--- src/rtl/alu_request_arbiter.sv ---
// Round-robin arbiter sharing one sequential ALU between NUM_REQ requesters.
// Optional ALU watchdog enabled by defining ALU_ARB_TIMEOUT_EN.
module alu_request_arbiter #(
    parameter int NUM_REQ        = 4,
    parameter int WIDTH          = 8,
    parameter int TIMEOUT_CYCLES = 64
) (
    input  logic                     clk,
    input  logic                     reset,
    input  logic [NUM_REQ-1:0]       req_valid,
    input  logic [2*NUM_REQ-1:0]     req_op,
    input  logic [WIDTH*NUM_REQ-1:0] req_a,
    input  logic [WIDTH*NUM_REQ-1:0] req_q,
    input  logic [WIDTH*NUM_REQ-1:0] req_m,
    output logic [NUM_REQ-1:0]       rsp_valid,
    output logic [WIDTH-1:0]         rsp_hi,
    output logic [WIDTH-1:0]         rsp_lo,
    output logic                     rsp_err,
    output logic                     busy,
    output logic                     alu_begin,
    output logic [1:0]               alu_op_code,
    output logic [WIDTH-1:0]         alu_inbus,
    output logic                     alu_rst_n,
    input  logic                     alu_push_a,
    input  logic                     alu_push_q,
    input  logic                     alu_end,
    input  logic [WIDTH-1:0]         alu_outbus
);
    localparam int IDX_W = (NUM_REQ > 1) ? $clog2(NUM_REQ) : 1;
    localparam logic [1:0] OP_MUL = 2'b10;
    localparam logic [1:0] OP_DIV = 2'b11;

    typedef enum logic [2:0] {
        IDLE   = 3'd0,
        ISSUE0 = 3'd1,
        ISSUE1 = 3'd2,
        ISSUE2 = 3'd3,
        WAIT   = 3'd4,
        RESP   = 3'd5
    } state_t;

    state_t             state_r;
    logic [IDX_W-1:0]   rr_ptr_r;
    logic [IDX_W-1:0]   grant_r;
    logic [1:0]         op_r;
    logic [WIDTH-1:0]   a_r, q_r, m_r;
    logic [WIDTH-1:0]   cap_a_r, cap_q_r;

    logic               found_s;
    logic [IDX_W-1:0]   pick_s;
    logic [IDX_W:0]     idx_s;
    logic [1:0]         sel_op_s;
    logic [WIDTH-1:0]   sel_a_s, sel_q_s, sel_m_s;
    logic [WIDTH-1:0]   cap_a_nxt_s, cap_q_nxt_s;
    logic               tmo_hit_s;

    // Round-robin search: scan downwards so the lowest offset from rr_ptr wins.
    always_comb begin
        found_s = 1'b0;
        pick_s  = '0;
        idx_s   = '0;
        for (int i = NUM_REQ - 1; i >= 0; i--) begin
            idx_s = {1'b0, rr_ptr_r} + (IDX_W + 1)'(i);
            if (idx_s >= (IDX_W + 1)'(NUM_REQ)) begin
                idx_s = idx_s - (IDX_W + 1)'(NUM_REQ);
            end else begin
                idx_s = idx_s;
            end
            if (req_valid[idx_s[IDX_W-1:0]]) begin
                found_s = 1'b1;
                pick_s  = idx_s[IDX_W-1:0];
            end else begin
                found_s = found_s;
            end
        end
    end

    // Operands of the candidate requester.
    always_comb begin
        sel_op_s = req_op[int'(pick_s)*2 +: 2];
        sel_a_s  = req_a[int'(pick_s)*WIDTH +: WIDTH];
        sel_q_s  = req_q[int'(pick_s)*WIDTH +: WIDTH];
        sel_m_s  = req_m[int'(pick_s)*WIDTH +: WIDTH];
    end

    // Capture values including a push landing in the same cycle as END.
    always_comb begin
        cap_a_nxt_s = cap_a_r;
        cap_q_nxt_s = cap_q_r;
        if (state_r == WAIT && alu_push_a) begin
            cap_a_nxt_s = alu_outbus;
        end else begin
            cap_a_nxt_s = cap_a_r;
        end
        if (state_r == WAIT && alu_push_q) begin
            cap_q_nxt_s = alu_outbus;
        end else begin
            cap_q_nxt_s = cap_q_r;
        end
    end

`ifdef ALU_ARB_TIMEOUT_EN
    localparam int TMO_W = $clog2(TIMEOUT_CYCLES + 1);
    logic [TMO_W-1:0] tmo_cnt_r;

    assign tmo_hit_s = (state_r == WAIT) && !alu_end &&
                       (tmo_cnt_r == TMO_W'(TIMEOUT_CYCLES - 1));
    assign alu_rst_n = ~reset & ~tmo_hit_s;

    // Watchdog counts cycles spent in WAIT; held at zero elsewhere.
    always_ff @(posedge clk) begin
        if (reset) begin
            tmo_cnt_r <= '0;
        end else if (state_r != WAIT) begin
            tmo_cnt_r <= '0;
        end else begin
            tmo_cnt_r <= tmo_cnt_r + TMO_W'(1);
        end
    end
`else
    assign tmo_hit_s = 1'b0;
    assign alu_rst_n = ~reset;
`endif

    // Main FSM with registered ALU-side and requester-side outputs.
    always_ff @(posedge clk) begin
        if (reset) begin
            state_r     <= IDLE;
            rr_ptr_r    <= '0;
            grant_r     <= '0;
            op_r        <= 2'b00;
            a_r         <= '0;
            q_r         <= '0;
            m_r         <= '0;
            cap_a_r     <= '0;
            cap_q_r     <= '0;
            rsp_valid   <= '0;
            rsp_hi      <= '0;
            rsp_lo      <= '0;
            rsp_err     <= 1'b0;
            busy        <= 1'b0;
            alu_begin   <= 1'b0;
            alu_op_code <= 2'b00;
            alu_inbus   <= '0;
        end else begin
            cap_a_r <= cap_a_nxt_s;
            cap_q_r <= cap_q_nxt_s;
            case (state_r)
                IDLE: begin
                    rsp_valid <= '0;
                    rsp_err   <= 1'b0;
                    if (found_s) begin
                        grant_r     <= pick_s;
                        op_r        <= sel_op_s;
                        a_r         <= sel_a_s;
                        q_r         <= sel_q_s;
                        m_r         <= sel_m_s;
                        cap_a_r     <= '0;
                        cap_q_r     <= '0;
                        busy        <= 1'b1;
                        alu_begin   <= 1'b1;
                        alu_op_code <= sel_op_s;
                        alu_inbus   <= (sel_op_s == OP_MUL) ? sel_q_s : sel_a_s;
                        state_r     <= ISSUE0;
                    end else begin
                        busy      <= 1'b0;
                        alu_begin <= 1'b0;
                        alu_inbus <= '0;
                        state_r   <= IDLE;
                    end
                end
                ISSUE0: begin
                    alu_begin <= 1'b0;
                    alu_inbus <= (op_r == OP_DIV) ? q_r : m_r;
                    state_r   <= ISSUE1;
                end
                ISSUE1: begin
                    if (op_r == OP_DIV) begin
                        alu_inbus <= m_r;
                        state_r   <= ISSUE2;
                    end else begin
                        alu_inbus <= '0;
                        state_r   <= WAIT;
                    end
                end
                ISSUE2: begin
                    alu_inbus <= '0;
                    state_r   <= WAIT;
                end
                WAIT: begin
                    if (alu_end) begin
                        rsp_valid <= {{(NUM_REQ-1){1'b0}}, 1'b1} << grant_r;
                        rsp_err   <= 1'b0;
                        if (op_r[1]) begin
                            rsp_hi <= cap_a_nxt_s;
                            rsp_lo <= cap_q_nxt_s;
                        end else begin
                            rsp_hi <= '0;
                            rsp_lo <= cap_a_nxt_s;
                        end
                        state_r <= RESP;
                    end else if (tmo_hit_s) begin
                        rsp_valid <= {{(NUM_REQ-1){1'b0}}, 1'b1} << grant_r;
                        rsp_err   <= 1'b1;
                        rsp_hi    <= '0;
                        rsp_lo    <= '0;
                        state_r   <= RESP;
                    end else begin
                        state_r <= WAIT;
                    end
                end
                RESP: begin
                    rsp_valid <= '0;
                    rsp_err   <= 1'b0;
                    busy      <= 1'b0;
                    if (grant_r == IDX_W'(NUM_REQ - 1)) begin
                        rr_ptr_r <= '0;
                    end else begin
                        rr_ptr_r <= grant_r + IDX_W'(1);
                    end
                    state_r <= IDLE;
                end
                default: begin
                    rsp_valid <= '0;
                    rsp_err   <= 1'b0;
                    busy      <= 1'b0;
                    alu_begin <= 1'b0;
                    alu_inbus <= '0;
                    state_r   <= IDLE;
                end
            endcase
        end
    end
endmodule

--- config.mk ---
export PLATFORM = asap7
export DESIGN_NAME = alu_request_arbiter
export DESIGN_NICKNAME = d
export VERILOG_FILES = /design/src/rtl/alu_request_arbiter.sv
export SDC_FILE = /design/constraint.sdc
export NUM_CORES = 1
export LEC_CHECK = 0
export BUFFER_PORTS_ARGS = -buffer_cell BUFx2_ASAP7_75t_R
export CORE_MARGIN = 2
export CORE_UTILIZATION = 30
export CORNER = BC
export CTS_CLUSTER_SIZE = 12
export DETAILED_ROUTE_END_ITERATION = 12
export GPL_ROUTABILITY_DRIVEN = 0
export HOLD_SLACK_MARGIN = 5.0
export PLACE_DENSITY = 0.6
export SKIP_CTS_REPAIR_TIMING = 1
export SYNTH_ARGS = -nofsm -noshare
export SYNTH_HDL_FRONTEND = slang
export SYNTH_SLANG_ARGS = --single-unit
--- constraint.sdc ---
# times in ps, capacitances in fF
create_clock -name clk -period 270 [get_ports clk]
set_clock_uncertainty 5 [all_clocks]
set_input_delay 27 -clock clk [delete_from_list [all_inputs] [get_ports clk]]
set_output_delay 27 -clock clk [all_outputs]
set_load 5 [all_outputs]
--- asap7_excerpts/config.mk ---
# Some lines of asap7/config.mk
# The design's config.mk overrides what is set with ?=.
export DONT_USE_CELLS          = *x1p*_ASAP7* *xp*_ASAP7*
export DONT_USE_CELLS          += SDF* ICG*
export MIN_ROUTING_LAYER       ?= M2
export MIN_CLK_ROUTING_LAYER   ?= M4
export MAX_ROUTING_LAYER       ?= M7
--- asap7_excerpts/tech.lef ---
# Some lines of asap7/lef/asap7_tech_1x_201209.lef
LAYER M1
  TYPE ROUTING ;
  DIRECTION VERTICAL ;
  PITCH 0.036 ;
  WIDTH 0.018 ;
END M1
LAYER M2
  TYPE ROUTING ;
  DIRECTION HORIZONTAL ;
  WIDTH 0.018 ;
  PITCH 0.045 0.036 ;
END M2
LAYER M3
  TYPE ROUTING ;
  DIRECTION VERTICAL ;
  PITCH 0.036 ;
  WIDTH 0.018 ;
END M3
LAYER M4
  TYPE ROUTING ;
  DIRECTION HORIZONTAL ;
  PITCH 0.048 ;
  WIDTH 0.024 ;
END M4
LAYER M5
  TYPE ROUTING ;
  DIRECTION VERTICAL ;
  PITCH 0.048 ;
  WIDTH 0.024 ;
END M5
LAYER M6
  TYPE ROUTING ;
  DIRECTION HORIZONTAL ;
  PITCH 0.064 ;
  WIDTH 0.032 ;
END M6
LAYER M7
  TYPE ROUTING ;
  DIRECTION VERTICAL ;
  PITCH 0.064 ;
  WIDTH 0.032 ;
  TYPE ROUTING ;
  DIRECTION VERTICAL ;
END M7
# Some lines of asap7/lef/asap7sc7p5t_28_R_1x_220121a.lef
SITE asap7sc7p5t
  CLASS CORE ;
  SIZE 0.054 BY 0.270 ;
END asap7sc7p5t
--- asap7_excerpts/setRC.tcl ---
# Some lines of asap7/setRC.tcl
# Resistance in kohm and capacitance in fF, per um of wire. Final timing uses extracted values instead.
set_layer_rc -layer M2 -resistance 4.62311E-02 -capacitance 1.84542E-01
set_layer_rc -layer M3 -resistance 3.63251E-02 -capacitance 1.53955E-01
set_layer_rc -layer M4 -resistance 2.03083E-02 -capacitance 1.89434E-01
set_layer_rc -layer M5 -resistance 1.93005E-02 -capacitance 1.71593E-01
set_layer_rc -layer M6 -resistance 1.18619E-02 -capacitance 1.76146E-01
set_layer_rc -layer M7 -resistance 1.25311E-02 -capacitance 1.47030E-01
set_wire_rc -signal -resistance 3.23151E-02 -capacitance 1.73323E-01
set_wire_rc -clock -resistance 5.13971E-02 -capacitance 1.44549E-01
--- asap7_excerpts/cells.lib ---
/* An excerpt, not the whole library; the values are those that the flow read. It holds, for a
   selection of cell families, the type with the most total area after synthesis (run 1). Some cells
   of the worst setup path after synthesis (run 1) are included. Some of that path's arcs have their
   delay table, in full. Units and nominal conditions, the same in each file, are given once. Other
   cells, attributes and tables are omitted. */
/* asap7/lib/NLDM/asap7sc7p5t_AO_RVT_FF_nldm_211120.lib.gz */
library (asap7sc7p5t_AO_RVT_FF_nldm_211120) {
  delay_model : table_lookup;
  capacitive_load_unit (1,ff);
  leakage_power_unit : "1pW";
  time_unit : "1ps";
  voltage_unit : "1V";
  nom_temperature : 0;
  nom_voltage : 0.77;
  operating_conditions (PVT_0P77V_0C) {
    process : 1;
    temperature : 0;
    voltage : 0.77;
  }
  lu_table_template (delay_template_7x7_x1) {
    variable_1 : input_net_transition;
    variable_2 : total_output_net_capacitance;
  }
  cell (AOI21x1_ASAP7_75t_R) {
    area : 0.11664;
    leakage_power () {
      value : 80.7926;
    }
    pin (Y) {
      direction : output;
      function : "(!A1 * !B) + (!A2 * !B)";
      timing () {
        related_pin : "A2";
        timing_sense : negative_unate;
        timing_type : combinational;
        cell_fall (delay_template_7x7_x1) {
          index_1 ("5, 10, 20, 40, 80, 160, 320");
          index_2 ("0.36, 0.72, 1.44, 2.88, 5.76, 11.52, 23.04");
          values ( \
            "5.28739, 6.04325, 7.53782, 10.4532, 16.2292, 27.7124, 50.6482", \
            "6.09042, 6.92913, 8.51255, 11.4528, 17.2284, 28.7081, 51.6415", \
            "7.27869, 8.257, 10.0469, 13.3079, 19.2672, 30.7599, 53.7138", \
            "8.80713, 10.0276, 12.2812, 16.0728, 22.8223, 34.6304, 57.8211", \
            "10.6259, 12.1806, 15.0858, 19.9442, 28.0086, 41.7777, 65.9898", \
            "12.4408, 14.5163, 18.3379, 24.6605, 35.0639, 52.0002, 79.5006", \
            "13.6855, 16.3585, 21.3921, 29.8121, 43.5337, 65.3478, 99.3846" \
          );
        }
      }
    }
    pin (A1) {
      direction : input;
      capacitance : 1.23979;
      rise_capacitance : 1.22328;
      fall_capacitance : 1.23979;
    }
    pin (A2) {
      direction : input;
      capacitance : 1.08977;
      rise_capacitance : 1.08884;
      fall_capacitance : 1.08977;
    }
    pin (B) {
      direction : input;
      capacitance : 1.24162;
      rise_capacitance : 1.24162;
      fall_capacitance : 1.23913;
    }
  }
}
/* asap7/lib/NLDM/asap7sc7p5t_OA_RVT_FF_nldm_211120.lib.gz */
library (asap7sc7p5t_OA_RVT_FF_nldm_211120) {
  cell (OA211x2_ASAP7_75t_R) {
    area : 0.11664;
    leakage_power () {
      value : 109.87;
    }
    pin (Y) {
      direction : output;
      function : "(A1 * B * C) + (A2 * B * C)";
    }
    pin (A1) {
      direction : input;
      capacitance : 0.541166;
      rise_capacitance : 0.536639;
      fall_capacitance : 0.541166;
    }
    pin (A2) {
      direction : input;
      capacitance : 0.570419;
      rise_capacitance : 0.570067;
      fall_capacitance : 0.570419;
    }
    pin (B) {
      direction : input;
      capacitance : 0.437017;
      rise_capacitance : 0.437017;
      fall_capacitance : 0.430291;
    }
    pin (C) {
      direction : input;
      capacitance : 0.447261;
      rise_capacitance : 0.447261;
      fall_capacitance : 0.439142;
    }
  }
}
/* asap7/lib/NLDM/asap7sc7p5t_SIMPLE_RVT_FF_nldm_211120.lib.gz */
library (asap7sc7p5t_SIMPLE_RVT_FF_nldm_250407) {
  lu_table_template (delay_template_7x7) {
    variable_1 : input_net_transition;
    variable_2 : total_output_net_capacitance;
  }
  cell (AND3x1_ASAP7_75t_R) {
    area : 0.08748;
    pin (Y) {
      direction : output;
      function : "(A * B * C)";
      timing () {
        related_pin : "A";
        timing_sense : positive_unate;
        timing_type : combinational;
        cell_rise (delay_template_7x7) {
          index_1 ("5, 10, 20, 40, 80, 160, 320");
          index_2 ("0.72, 1.44, 2.88, 5.76, 11.52, 23.04, 46.08");
          values ( \
            "16.0344, 18.6404, 23.0903, 31.0843, 46.3355, 76.5464, 136.823", \
            "17.3127, 19.9042, 24.3472, 32.3537, 47.6155, 77.8285, 138.107", \
            "19.8466, 22.4517, 26.9087, 34.9106, 50.1874, 80.3965, 140.697", \
            "23.2598, 25.891, 30.4629, 38.6268, 53.9673, 84.1819, 144.492", \
            "28.0943, 30.7526, 35.2763, 43.4149, 58.9087, 89.3045, 149.595", \
            "34.8629, 37.6854, 42.2992, 50.426, 65.7889, 96.2693, 156.899", \
            "44.3464, 47.5245, 52.4611, 60.7998, 76.2058, 106.644, 167.15" \
          );
        }
      }
    }
    pin (A) {
      direction : input;
      capacitance : 0.653322;
      rise_capacitance : 0.652422;
      fall_capacitance : 0.653322;
    }
    pin (B) {
      direction : input;
      capacitance : 0.612447;
      rise_capacitance : 0.612447;
      fall_capacitance : 0.601276;
    }
    pin (C) {
      direction : input;
      capacitance : 0.645417;
      rise_capacitance : 0.645417;
      fall_capacitance : 0.633478;
    }
  }
  cell (AND4x1_ASAP7_75t_R) {
    area : 0.10206;
    cell_leakage_power : 60.849;
    leakage_power () {
      value : 60.849;
    }
    pin (Y) {
      direction : output;
      function : "(A * B * C * D)";
    }
    pin (A) {
      direction : input;
      capacitance : 0.65759;
      rise_capacitance : 0.656388;
      fall_capacitance : 0.65759;
    }
    pin (B) {
      direction : input;
      capacitance : 0.613859;
      rise_capacitance : 0.613859;
      fall_capacitance : 0.603316;
    }
    pin (C) {
      direction : input;
      capacitance : 0.612111;
      rise_capacitance : 0.612111;
      fall_capacitance : 0.600632;
    }
    pin (D) {
      direction : input;
      capacitance : 0.630056;
      rise_capacitance : 0.630056;
      fall_capacitance : 0.617848;
    }
  }
  cell (NOR2x1_ASAP7_75t_R) {
    area : 0.08748;
    cell_leakage_power : 45.8729;
    leakage_power () {
      value : 45.8729;
    }
    pin (Y) {
      direction : output;
      function : "(!A * !B)";
    }
    pin (A) {
      direction : input;
      capacitance : 1.08944;
      rise_capacitance : 1.05275;
      fall_capacitance : 1.08944;
    }
    pin (B) {
      direction : input;
      capacitance : 1.10419;
      rise_capacitance : 1.10419;
      fall_capacitance : 1.10223;
    }
  }
}
/* asap7/lib/NLDM/asap7sc7p5t_SEQ_RVT_FF_nldm_220123.lib */
library (asap7sc7p5t_SEQ_RVT_FF_nldm_220123) {
  cell (DFFHQNx1_ASAP7_75t_R) {
    area : 0.2916;
    leakage_power () {
      value : 150.698;
    }
    pin (QN) {
      direction : output;
      function : "IQN";
    }
    pin (CLK) {
      direction : input;
      capacitance : 0.52201;
      rise_capacitance : 0.517449;
      fall_capacitance : 0.52201;
    }
    pin (D) {
      direction : input;
      capacitance : 0.62135;
      rise_capacitance : 0.62135;
      fall_capacitance : 0.619256;
    }
    ff (IQN,IQNN) {
      clocked_on : "CLK";
      next_state : "!D";
    }
  }
}
# Cells and area after synthesis (run 1), for the excerpt's cell types
# synth_cells_by_type
cell_type	count	area_um2
DFFHQNx1	71	20.704
AND4x1	44	4.491
AOI21x1	35	4.082
OA211x2	31	3.616
NOR2x1	39	3.412
AND3x1	10	0.875
other types (28)	309	30.268
total	539	67.447

# Slew, load and delay along the worst setup path after synthesis (run 1)
# Ideal clock, no wire load.
# synth_launch
path_kind	register to register
launch_clock_arrival_ps	0.0
# synth_arcs
cell_type	pins	edges	input_slew_ps	load_fF	arc_delay_ps	t_out_ps
DFFHQNx1	CLK -> QN	rise -> rise	0.0	4.12	44.9	44.9
AND3x1	A -> Y	rise -> rise	32.8	0.95	22.9	67.8
AOI221x1	C -> Y	rise -> fall	11.0	3.85	21.1	88.9
NAND3x2	C -> Y	fall -> rise	48.6	5.80	31.3	120.1
BUFx3	A -> Y	rise -> rise	35.5	6.52	23.9	144.1
BUFx6f	A -> Y	rise -> rise	16.8	10.88	18.8	162.9
AOI21x1	A2 -> Y	rise -> fall	14.4	1.09	8.4	171.2
AOI21x1	A2 -> Y	fall -> rise	10.7	1.20	10.2	181.4
AND4x1	D -> Y	rise -> rise	16.4	0.63	22.4	203.9
OR3x2	C -> Y	rise -> rise	10.4	0.62	12.9	216.7
# synth_path_end
arrival_time_ps	216.7
t_required_ps	250.1
path_slack_ps	33.4

==> results of run 1 <==
critical path, cell delays in order (launching register included):
cell	delay, ps
DFFHQNx1	52
AND3x1	23
AOI221x1	22
NAND3x2	35
BUFx6f	24
AOI211x1	23
AOI21x1	19
AND4x1	23
OR3x2	13
through the flow:
step	power, mW	utilization (%)	hold WS (ps)	cell area, um2	setup WS [ps]
6_report	1.28	38.1	10.4	82.9	10.6
5_1_grt	1.32	38.1	10.1	82.9	1.55
4_1_cts	1.29	37.9	-0.377	82.3	11.4
3_5_place_dp	0.937	36.6	40.0	79.6	9.80
3_3_place_gp	0.935	36.6	39.1	79.6	13.5
2_1_floorplan	0.846	-	35.7	67.4	33.4
per-layer routing:
layer | global-route usage [%] | vias up | part of all wire (%)
M2 | 13.5 | 2895 | 40
M6 | 0 | 0 | 0
M3 | 9.88 | 365 | 41
M7 | 0 | - | 0
M4 | 4.83 | 57 | 16
M1 | - | 2220 | -
M5 | 1.43 | 0 | 3.3
area by class of cell:
cell class | count | area [um2]
Tap cell | 108 | 3.15
Fill cell | 1067 | 134
Sequential cell | 71 | 20.7
Multi-Input combinational cell | 375 | 40.8
Clock buffer | 11 | 1.79
Inverter | 44 | 1.95
Tie cell | 1 | 0.0437
Timing Repair Buffer | 177 | 13.5
Clock inverter | 5 | 0.904
worst min-delay path by stage:
| stage | cells past startpoint | slack (ps) | to | start |
|---|---|---|---|---|
| floorplan | 3 | 36 | cap_q_r[0] | alu_outbus[0] |
| global placement | 2 | 39 | cap_q_r[5] | cap_q_r[5] |
| detailed placement | 2 | 40 | cap_q_r[5] | cap_q_r[5] |
| CTS | 4 | -0.4 | cap_q_r[5] | alu_outbus[5] |
| global route | 4 | 10 | q_r[4] | req_q[4] |
| finish | 4 | 10 | q_r[2] | req_q[2] |
cell families (layout without fill, tap and decap cells):
group,count (synthesis),count (layout),share of synthesized area (%)
AO/OA/AOI/OAI,175,175,32.8
XOR/XNOR,1,1,0.238
buffers and inverters,92,237,8.69
flip-flops,71,71,30.7
other,1,1,0.0649
AND/OR/NAND/NOR,199,199,27.5
state kept, by name, indices dropped and copies added, names as in the netlist:
name,cells
alu_inbus,8
cap_a_r,8
cap_q_r,8
m_r,8
q_r,8
rsp_hi,8
rsp_lo,8
rsp_valid,4
state_r,3
grant_r,2
op_r,2
rr_ptr_r,2
alu_begin,1
busy,1
power breakdown:
part / total (mW) / switching, mW / leakage [nW] / internal, mW
Combinational: 0.426 / 0.229 / 36.4 / 0.196
Clock: 0.360 / 0.168 / 1.98 / 0.192
Sequential: 0.496 / 0.0351 / 11.6 / 0.461
Total: 1.28 / 0.432 / 50.0 / 0.850
cells in the final DEF (no fill, tap or decap), types with 2 or more instances in the layout:
cell / count
BUFx2: 161
DFFHQNx1: 71
AND2x2: 50
AND4x1: 44
INVx1: 43
NOR2x1: 39
AOI21x1: 35
AO21x1: 31
OA211x2: 31
NAND2x1: 26
AOI211x1: 23
OA21x2: 20
OAI22x1: 14
OA222x2: 12
OR3x1: 11
AND3x1: 10
BUFx3: 10
BUFx4: 9
OR3x2: 8
BUFx6f: 6
OAI21x1: 4
INVx3: 3
OR4x1: 3
OR2x2: 3
AOI221x1: 2
AO211x2: 2
BUFx24: 2
CKINVDCx5p33: 2
==> flow_metrics.tcl, run 1 <==
set metrics [dict create \
    io_buffers 153 \
    total_leakage_power_nw 50.0 \
    fin_crit_ps 259 \
    grt_setup_unrepaired "false" \
    reg2reg_from "rr_ptr_r[1]" \
    fmax_ghz 3.85 \
    wirelength_um 1820 \
    timing.critical_path.to "alu_inbus[5]" \
    synth_common_cells "DFFHQNx1 (71), AND2x2 (50), AND4x1 (44)" \
    clockBufferDepth 2 \
    wire_per_inst_um 2.30 \
    syn_nets 660 \
    netlist.area_leader.share_pct 30.7 \
    ios 155 \
    dp_cells 768 \
    ys_seq_area_share_pct 30.7 \
    numCtsBuffers 9 \
    setup_tns_ps 0 \
    row_count 54 \
    synthesis.area_um2 67.4 \
    core-area_um2 217 \
    drt_iter0_drc 205 \
    drtAntennaViolNets 0 \
    worstSkewPairLatency_ps 48 \
    slew_headroom_pct 72.3 \
    rr_endpoint "alu_inbus[5]" \
    netlist_top_cells_area "DFFHQNx1 (31%), AND4x1 (6.7%), AND2x2 (6.5%)" \
    place_hpwl_um 1480 \
    yosysWarnings 1 \
    synth_cell_types 34 \
    finalNonFillerCells 792 \
    peakVddDrop_v 0.00462 \
    die_area_um2 361 \
    htreeDepth 3 \
    m4_wirelength_um 291 \
    end_kind "register" \
    setup_viol 0 \
    cap_violations 0 \
    first_global_vias 5170 \
    route.detailed.drc 0 \
    diodes 0 \
    hold_viol 0 \
    period_share_pct 96.1 \
    dr_wl_m3_um 742 \
    cp.required_ps 305 \
    drive_gt1_share_pct 47.5 \
    num_vias 5537 \
    slew_violations 0 \
    fin_nets 800 \
    synth_area_leader_cell "DFFHQNx1" \
    grtUsageTotal_pct 5.98 \
    p_per_area_nw_per_um2 15500 \
    path_max_fanout 19 \
    worst_pin_slew_ps 88.6 \
    ys.flop_type "DFFHQNx1" \
    min_path_type "primary input to register" \
    cts_tree "done" \
    die_w_um 19.0 \
    yosys_register_bits 71 \
    grt_pass1_wl_um 2820 \
    r2r_slack_ps 11 \
    critical_path_class "register to register" \
    die_y_um 19.0 \
    syn_avg_cell_area_um2 0.125 \
    via_per_inst 6.99 \
    postSynthCellCount 539 \
    grt_max_degree 38 \
    first_pass_iters 4 \
    start_util_pct 31.0 \
    root_buffer "BUFx4" \
    reg2reg_depth 8 \
    crit_arrival_ps 294 \
    critPathLaunchType "register" \
    wl_m2_um 724 \
    clkSlewWorstSetupHoldPaths_ps 20 \
    area_growth_pct 22.9 \
    grt_overflow 0 \
    post-synth-top-count-cell "DFFHQNx1" \
    ys_async_sr_fraction_pct 0 \
    crit_start "rr_ptr_r[1]" \
    cts.sinks 71 \
    status "complete, no violations" \
]
Power figures use the tool's default switching activity.
==> inputs of run 2 (changes only) <==
- CORE_UTILIZATION: 30 -> 47
- CTS_CLUSTER_DIAMETER: not set -> 10
- PLACE_DENSITY: 0.6 -> 0.82
==> flow_metrics.tcl, run 2 (same netlist as run 1, synthesis figures left out) <==
set metrics [dict create \
    die_area_um2 255 \
    path_max_fanout 15 \
    fin_worst_hold_slack_ps 11.6 \
    busiest_layer "M2" \
    first_pass_iters 4 \
    grt_max_degree 38 \
    first_global_vias 5298 \
    clkSlewWorstSetupHoldPaths_ps 17 \
    root_buffer "BUFx4" \
    fmax_ghz 3.93 \
    fin_nets 804 \
    wire_per_inst_um 2.21 \
    peakVddDrop_v 0.00506 \
    m4_usage_pct 5.76 \
    grtUsageTotal_pct 7.93 \
    drt_iter0_drc 204 \
    die_w_um 16.0 \
    finalNonFillerCells 774 \
    nFillCells 689 \
    htreeDepth 3 \
    clockBufferDepth 2 \
    min_path_type "primary input to register" \
    use_m2_pct 16.8 \
    numCtsBuffers 9 \
    pre_cts_ws_ps 13.4 \
    setup_tns_ps 0 \
    area_growth_pct 22.3 \
    ios 155 \
    design_power_total_mw 1.34 \
    slew_violations 0 \
    layout_common_cells "BUFx2 (163), DFFHQNx1 (71), AND2x2 (50)" \
    cp.required_ps 305 \
    period_share_pct 94.2 \
    use_m3_pct 13.9 \
    place_area_um2 79.1 \
    start_util_pct 48.9 \
    total_leakage_power_nw 50.7 \
    cap_violations 0 \
    post-route-cell-area_um2 82.5 \
    cts.sinks 71 \
    grt_overflow 0 \
    io_buffers 153 \
    via_per_inst 7.23 \
    status "complete, no violations" \
    cts_tree "done" \
    drive_gt1_share_pct 47.8 \
    fin_crit_ps 254 \
    dp_cells 749 \
    core-area_um2 138 \
    num_vias 5593 \
    end_kind "register" \
    critPathLaunchType "register" \
    setup_viol 0 \
    die_y_um 16.0 \
    place_hpwl_um 1400 \
    hold_viol 0 \
    diodes 0 \
    post-route-util_pct 59.8 \
    route.detailed.drc 0 \
    grt_setup_unrepaired "false" \
    critical_path_class "register to register" \
    wirelength_um 1710 \
    worstSkewPairLatency_ps 47 \
    worst_pin_slew_ps 92.1 \
    crit_arrival_ps 289 \
    worst_slack_ps 15.7 \
    p_per_area_nw_per_um2 16200 \
    final_common_cell "BUFx2" \
    slew_headroom_pct 71.2 \
    drtAntennaViolNets 0 \
    grt_pass1_wl_um 2720 \
    row_count 43 \
]
[run 2: cell count changes in the layout (fill, tap and decap cells not counted), sizes merged]
cell	delta
BUF	+8
INV	-2
CKINVDC	-2
[run 2: layout make-up]
class	instances	area, um2	share of cell area [%]
inverters	44	1.95	2.37
multi-input cells	375	40.8	49.5
clock buffers	15	2.65	3.22
repair buffers	181	13.7	16.6
clock inverters	1	0.0729	0.0884
flip-flops and latches	71	20.7	25.1
well taps	86	2.51	3.04
tie cells	1	0.0437	0.0530
[run 2: worst paths after layout]
| check | slack, ps | start | cells after the start | endpoint |
|---|---|---|---|---|
| min | 12 | req_q[15] | 4 | q_r[7] |
| max | 16 | rr_ptr_r[1] | 8 | alu_inbus[5] |
| min reg2reg | 40 | cap_q_r[2] | 2 | cap_q_r[2] |
| max reg2reg | 16 | rr_ptr_r[1] | 8 | alu_inbus[5] |
[run 2: layer usage]
metal	up-vias	routed length, um
M3	390	721
M6	6	0
M1	2229	-
M2	2888	627
M4	74	277
M7	-	5
M5	6	81
[run 2: critical path: stages, from the launching register on]
cell and delay [ps]:
DFFHQNx1 51, AND3x1 23, AOI221x1 22, NAND3x2 35
BUFx3 34, AOI211x1 24, AOI21x1 15, AND4x1 23
OR3x2 13
[run 2: report_power, final]
group	switching [mW]	internal, mW	leakage, nW
Clock	0.150	0.267	2.46
Sequential	0.0330	0.462	11.6
Combinational	0.229	0.198	36.6
Total	0.413	0.927	50.7
==> inputs of run 3 (changes only) <==
- PLACE_DENSITY: 0.82 -> 0.74
==> flow_metrics.tcl, run 3 (same netlist as run 1, synthesis figures left out) <==
set metrics [dict create \
    status "complete, no violations" \
    grt_overflow 0 \
    htreeDepth 3 \
    dp_cells 747 \
    cts.sinks 71 \
    first_global_vias 5203 \
    die_w_um 16.0 \
    io_buffers 153 \
    setup_viol 0 \
    min_from "reset" \
    layout_common_cells "BUFx2 (164), DFFHQNx1 (71), AND2x2 (50)" \
    grtUsageTotal_pct 7.82 \
    worst_pin_slew_ps 88.7 \
    worstSkewPairLatency_ps 46 \
    numCtsBuffers 9 \
    nFillCells 699 \
    p_per_area_nw_per_um2 14500 \
    rr_endpoint "alu_inbus[0]" \
    clockBufferDepth 2 \
    holdPathEnd "alu_inbus[3]" \
    place_hpwl_um 1390 \
    finalNonFillerCells 770 \
    hold_depth 3 \
    period_share_pct 93.5 \
    critPathLaunchType "register" \
    multiInputGateArea_um2 40.8 \
    root_buffer "BUFx4" \
    critPathTopFamily "simple AND/OR/NAND/NOR gates" \
    fmax_ghz 3.96 \
    hold_viol 0 \
    reg2reg_from "rr_ptr_r[0]" \
    via_per_inst 7.31 \
    ios 155 \
    grt_pass1_wl_um 2640 \
    core-area_um2 138 \
    slew_violations 0 \
    setup_tns_ps 0 \
    crit_buf_inv 3 \
    path_max_fanout 26 \
    r2r_slack_ps 17 \
    grt_max_degree 38 \
    die_y_um 16.0 \
    wire_per_inst_um 2.23 \
    cpPeakStageDelay_ps 40 \
    clkSlewWorstSetupHoldPaths_ps 16 \
    drtAntennaViolNets 0 \
    slowest_stage "DFFHQNx1" \
    wirelength_um 1710 \
    route.detailed.drc 0 \
    drive_gt1_share_pct 47.5 \
    row_count 43 \
    crit_arrival_ps 292 \
    start_util_pct 48.9 \
    die_area_um2 255 \
    dr_wl_m3_um 724 \
    wl_m2_um 631 \
    peakVddDrop_v 0.00364 \
    cp.required_ps 309 \
    critical_path_class "register to register" \
    drt_iter0_drc 93 \
    grt_setup_unrepaired "false" \
    m4_wirelength_um 260 \
    min_path_type "primary input to register" \
    fin_crit_ps 253 \
    final_common_cell "BUFx2" \
    diodes 0 \
    cap_violations 0 \
    num_vias 5631 \
    first_pass_iters 4 \
    end_kind "register" \
    area_growth_pct 20.4 \
    fin_worst_hold_slack_ps 12.0 \
    critPathMostFrequentCell "BUFx3" \
    slew_headroom_pct 72.3 \
    cts_tree "done" \
    fin_nets 801 \
    path_cells "BUFx3 > OR4x1 > BUFx6f > BUFx3 > AND4x1 > AOI211x1 > AOI21x1 > OA211x2 > OR3x2" \
    ff_latch_area_um2 20.7 \
    reg2reg_depth 9 \
    total_leakage_power_nw 49.4 \
]
## run 3: changes by cell type in the layout (fill, tap and decap cells not counted)
cell,delta
INVx3,-1
BUFx24,-3
BUFx2,+1
BUFx12,-1
BUFx4f,+2
BUFx3,-6
BUFx6f,+4
## run 3: worst min-delay path: stages
cell and delay, ps:
BUFx2 17, AOI211x1 8, OR3x2 22
## run 3: stage by stage
| step | power (mW) | cell area (um2) | utilization (%) | setup slack, ps |
|---|---|---|---|---|
| 4_1_cts | 1.17 | 80.6 | 58.5 | 19.6 |
| 2_1_floorplan | 0.846 | 67.4 | - | 33.4 |
| 6_report | 1.17 | 81.2 | 58.9 | 17.4 |
| 3_5_place_dp | 0.933 | 79.2 | 57.4 | 18.0 |
| 3_3_place_gp | 0.931 | 79.2 | 57.4 | 20.6 |
| 5_1_grt | 1.21 | 81.2 | 58.9 | 14.4 |
## run 3: cell type report
cell class / count / share of cell area (%)
clock buffer: 15 / 1.83
inverter: 44 / 2.41
multi-input combinational: 375 / 50.3
sequential: 71 / 25.5
tap: 86 / 3.09
tie: 1 / 0.0539
timing repair buffer: 178 / 16.9
## run 3: how the worst max path moves through the flow
stage / slack [ps] / depth (start not counted) / to / start
6_report: 17 / 9 / alu_inbus[0] / rr_ptr_r[0]
5_1_grt: 14 / 8 / m_r[6] / rr_ptr_r[1]
4_1_cts: 20 / 8 / alu_inbus[6] / rr_ptr_r[1]
3_5_place_dp: 18 / 8 / alu_inbus[6] / rr_ptr_r[1]
3_3_place_gp: 21 / 8 / alu_inbus[3] / rr_ptr_r[1]
2_1_floorplan: 33 / 9 / alu_inbus[5] / rr_ptr_r[0]
## run 3: power by group
| part | switching [mW] | internal, mW | leakage, nW |
|---|---|---|---|
| sequential | 0.0360 | 0.463 | 11.6 |
| combinational | 0.226 | 0.197 | 36.8 |
| clock | 0.132 | 0.120 | 1.08 |
| total | 0.394 | 0.780 | 49.4 |
## run 3: per-layer routing
layer | GRT usage [%] | up-vias | part of all wire, %
M5 | 3.67 | 2 | 5.6
M4 | 5.79 | 71 | 15
M7 | 0 | - | 0
M1 | - | 2221 | -
M2 | 15.7 | 2949 | 37
M6 | 0 | 2 | 0
M3 | 13.6 | 386 | 42
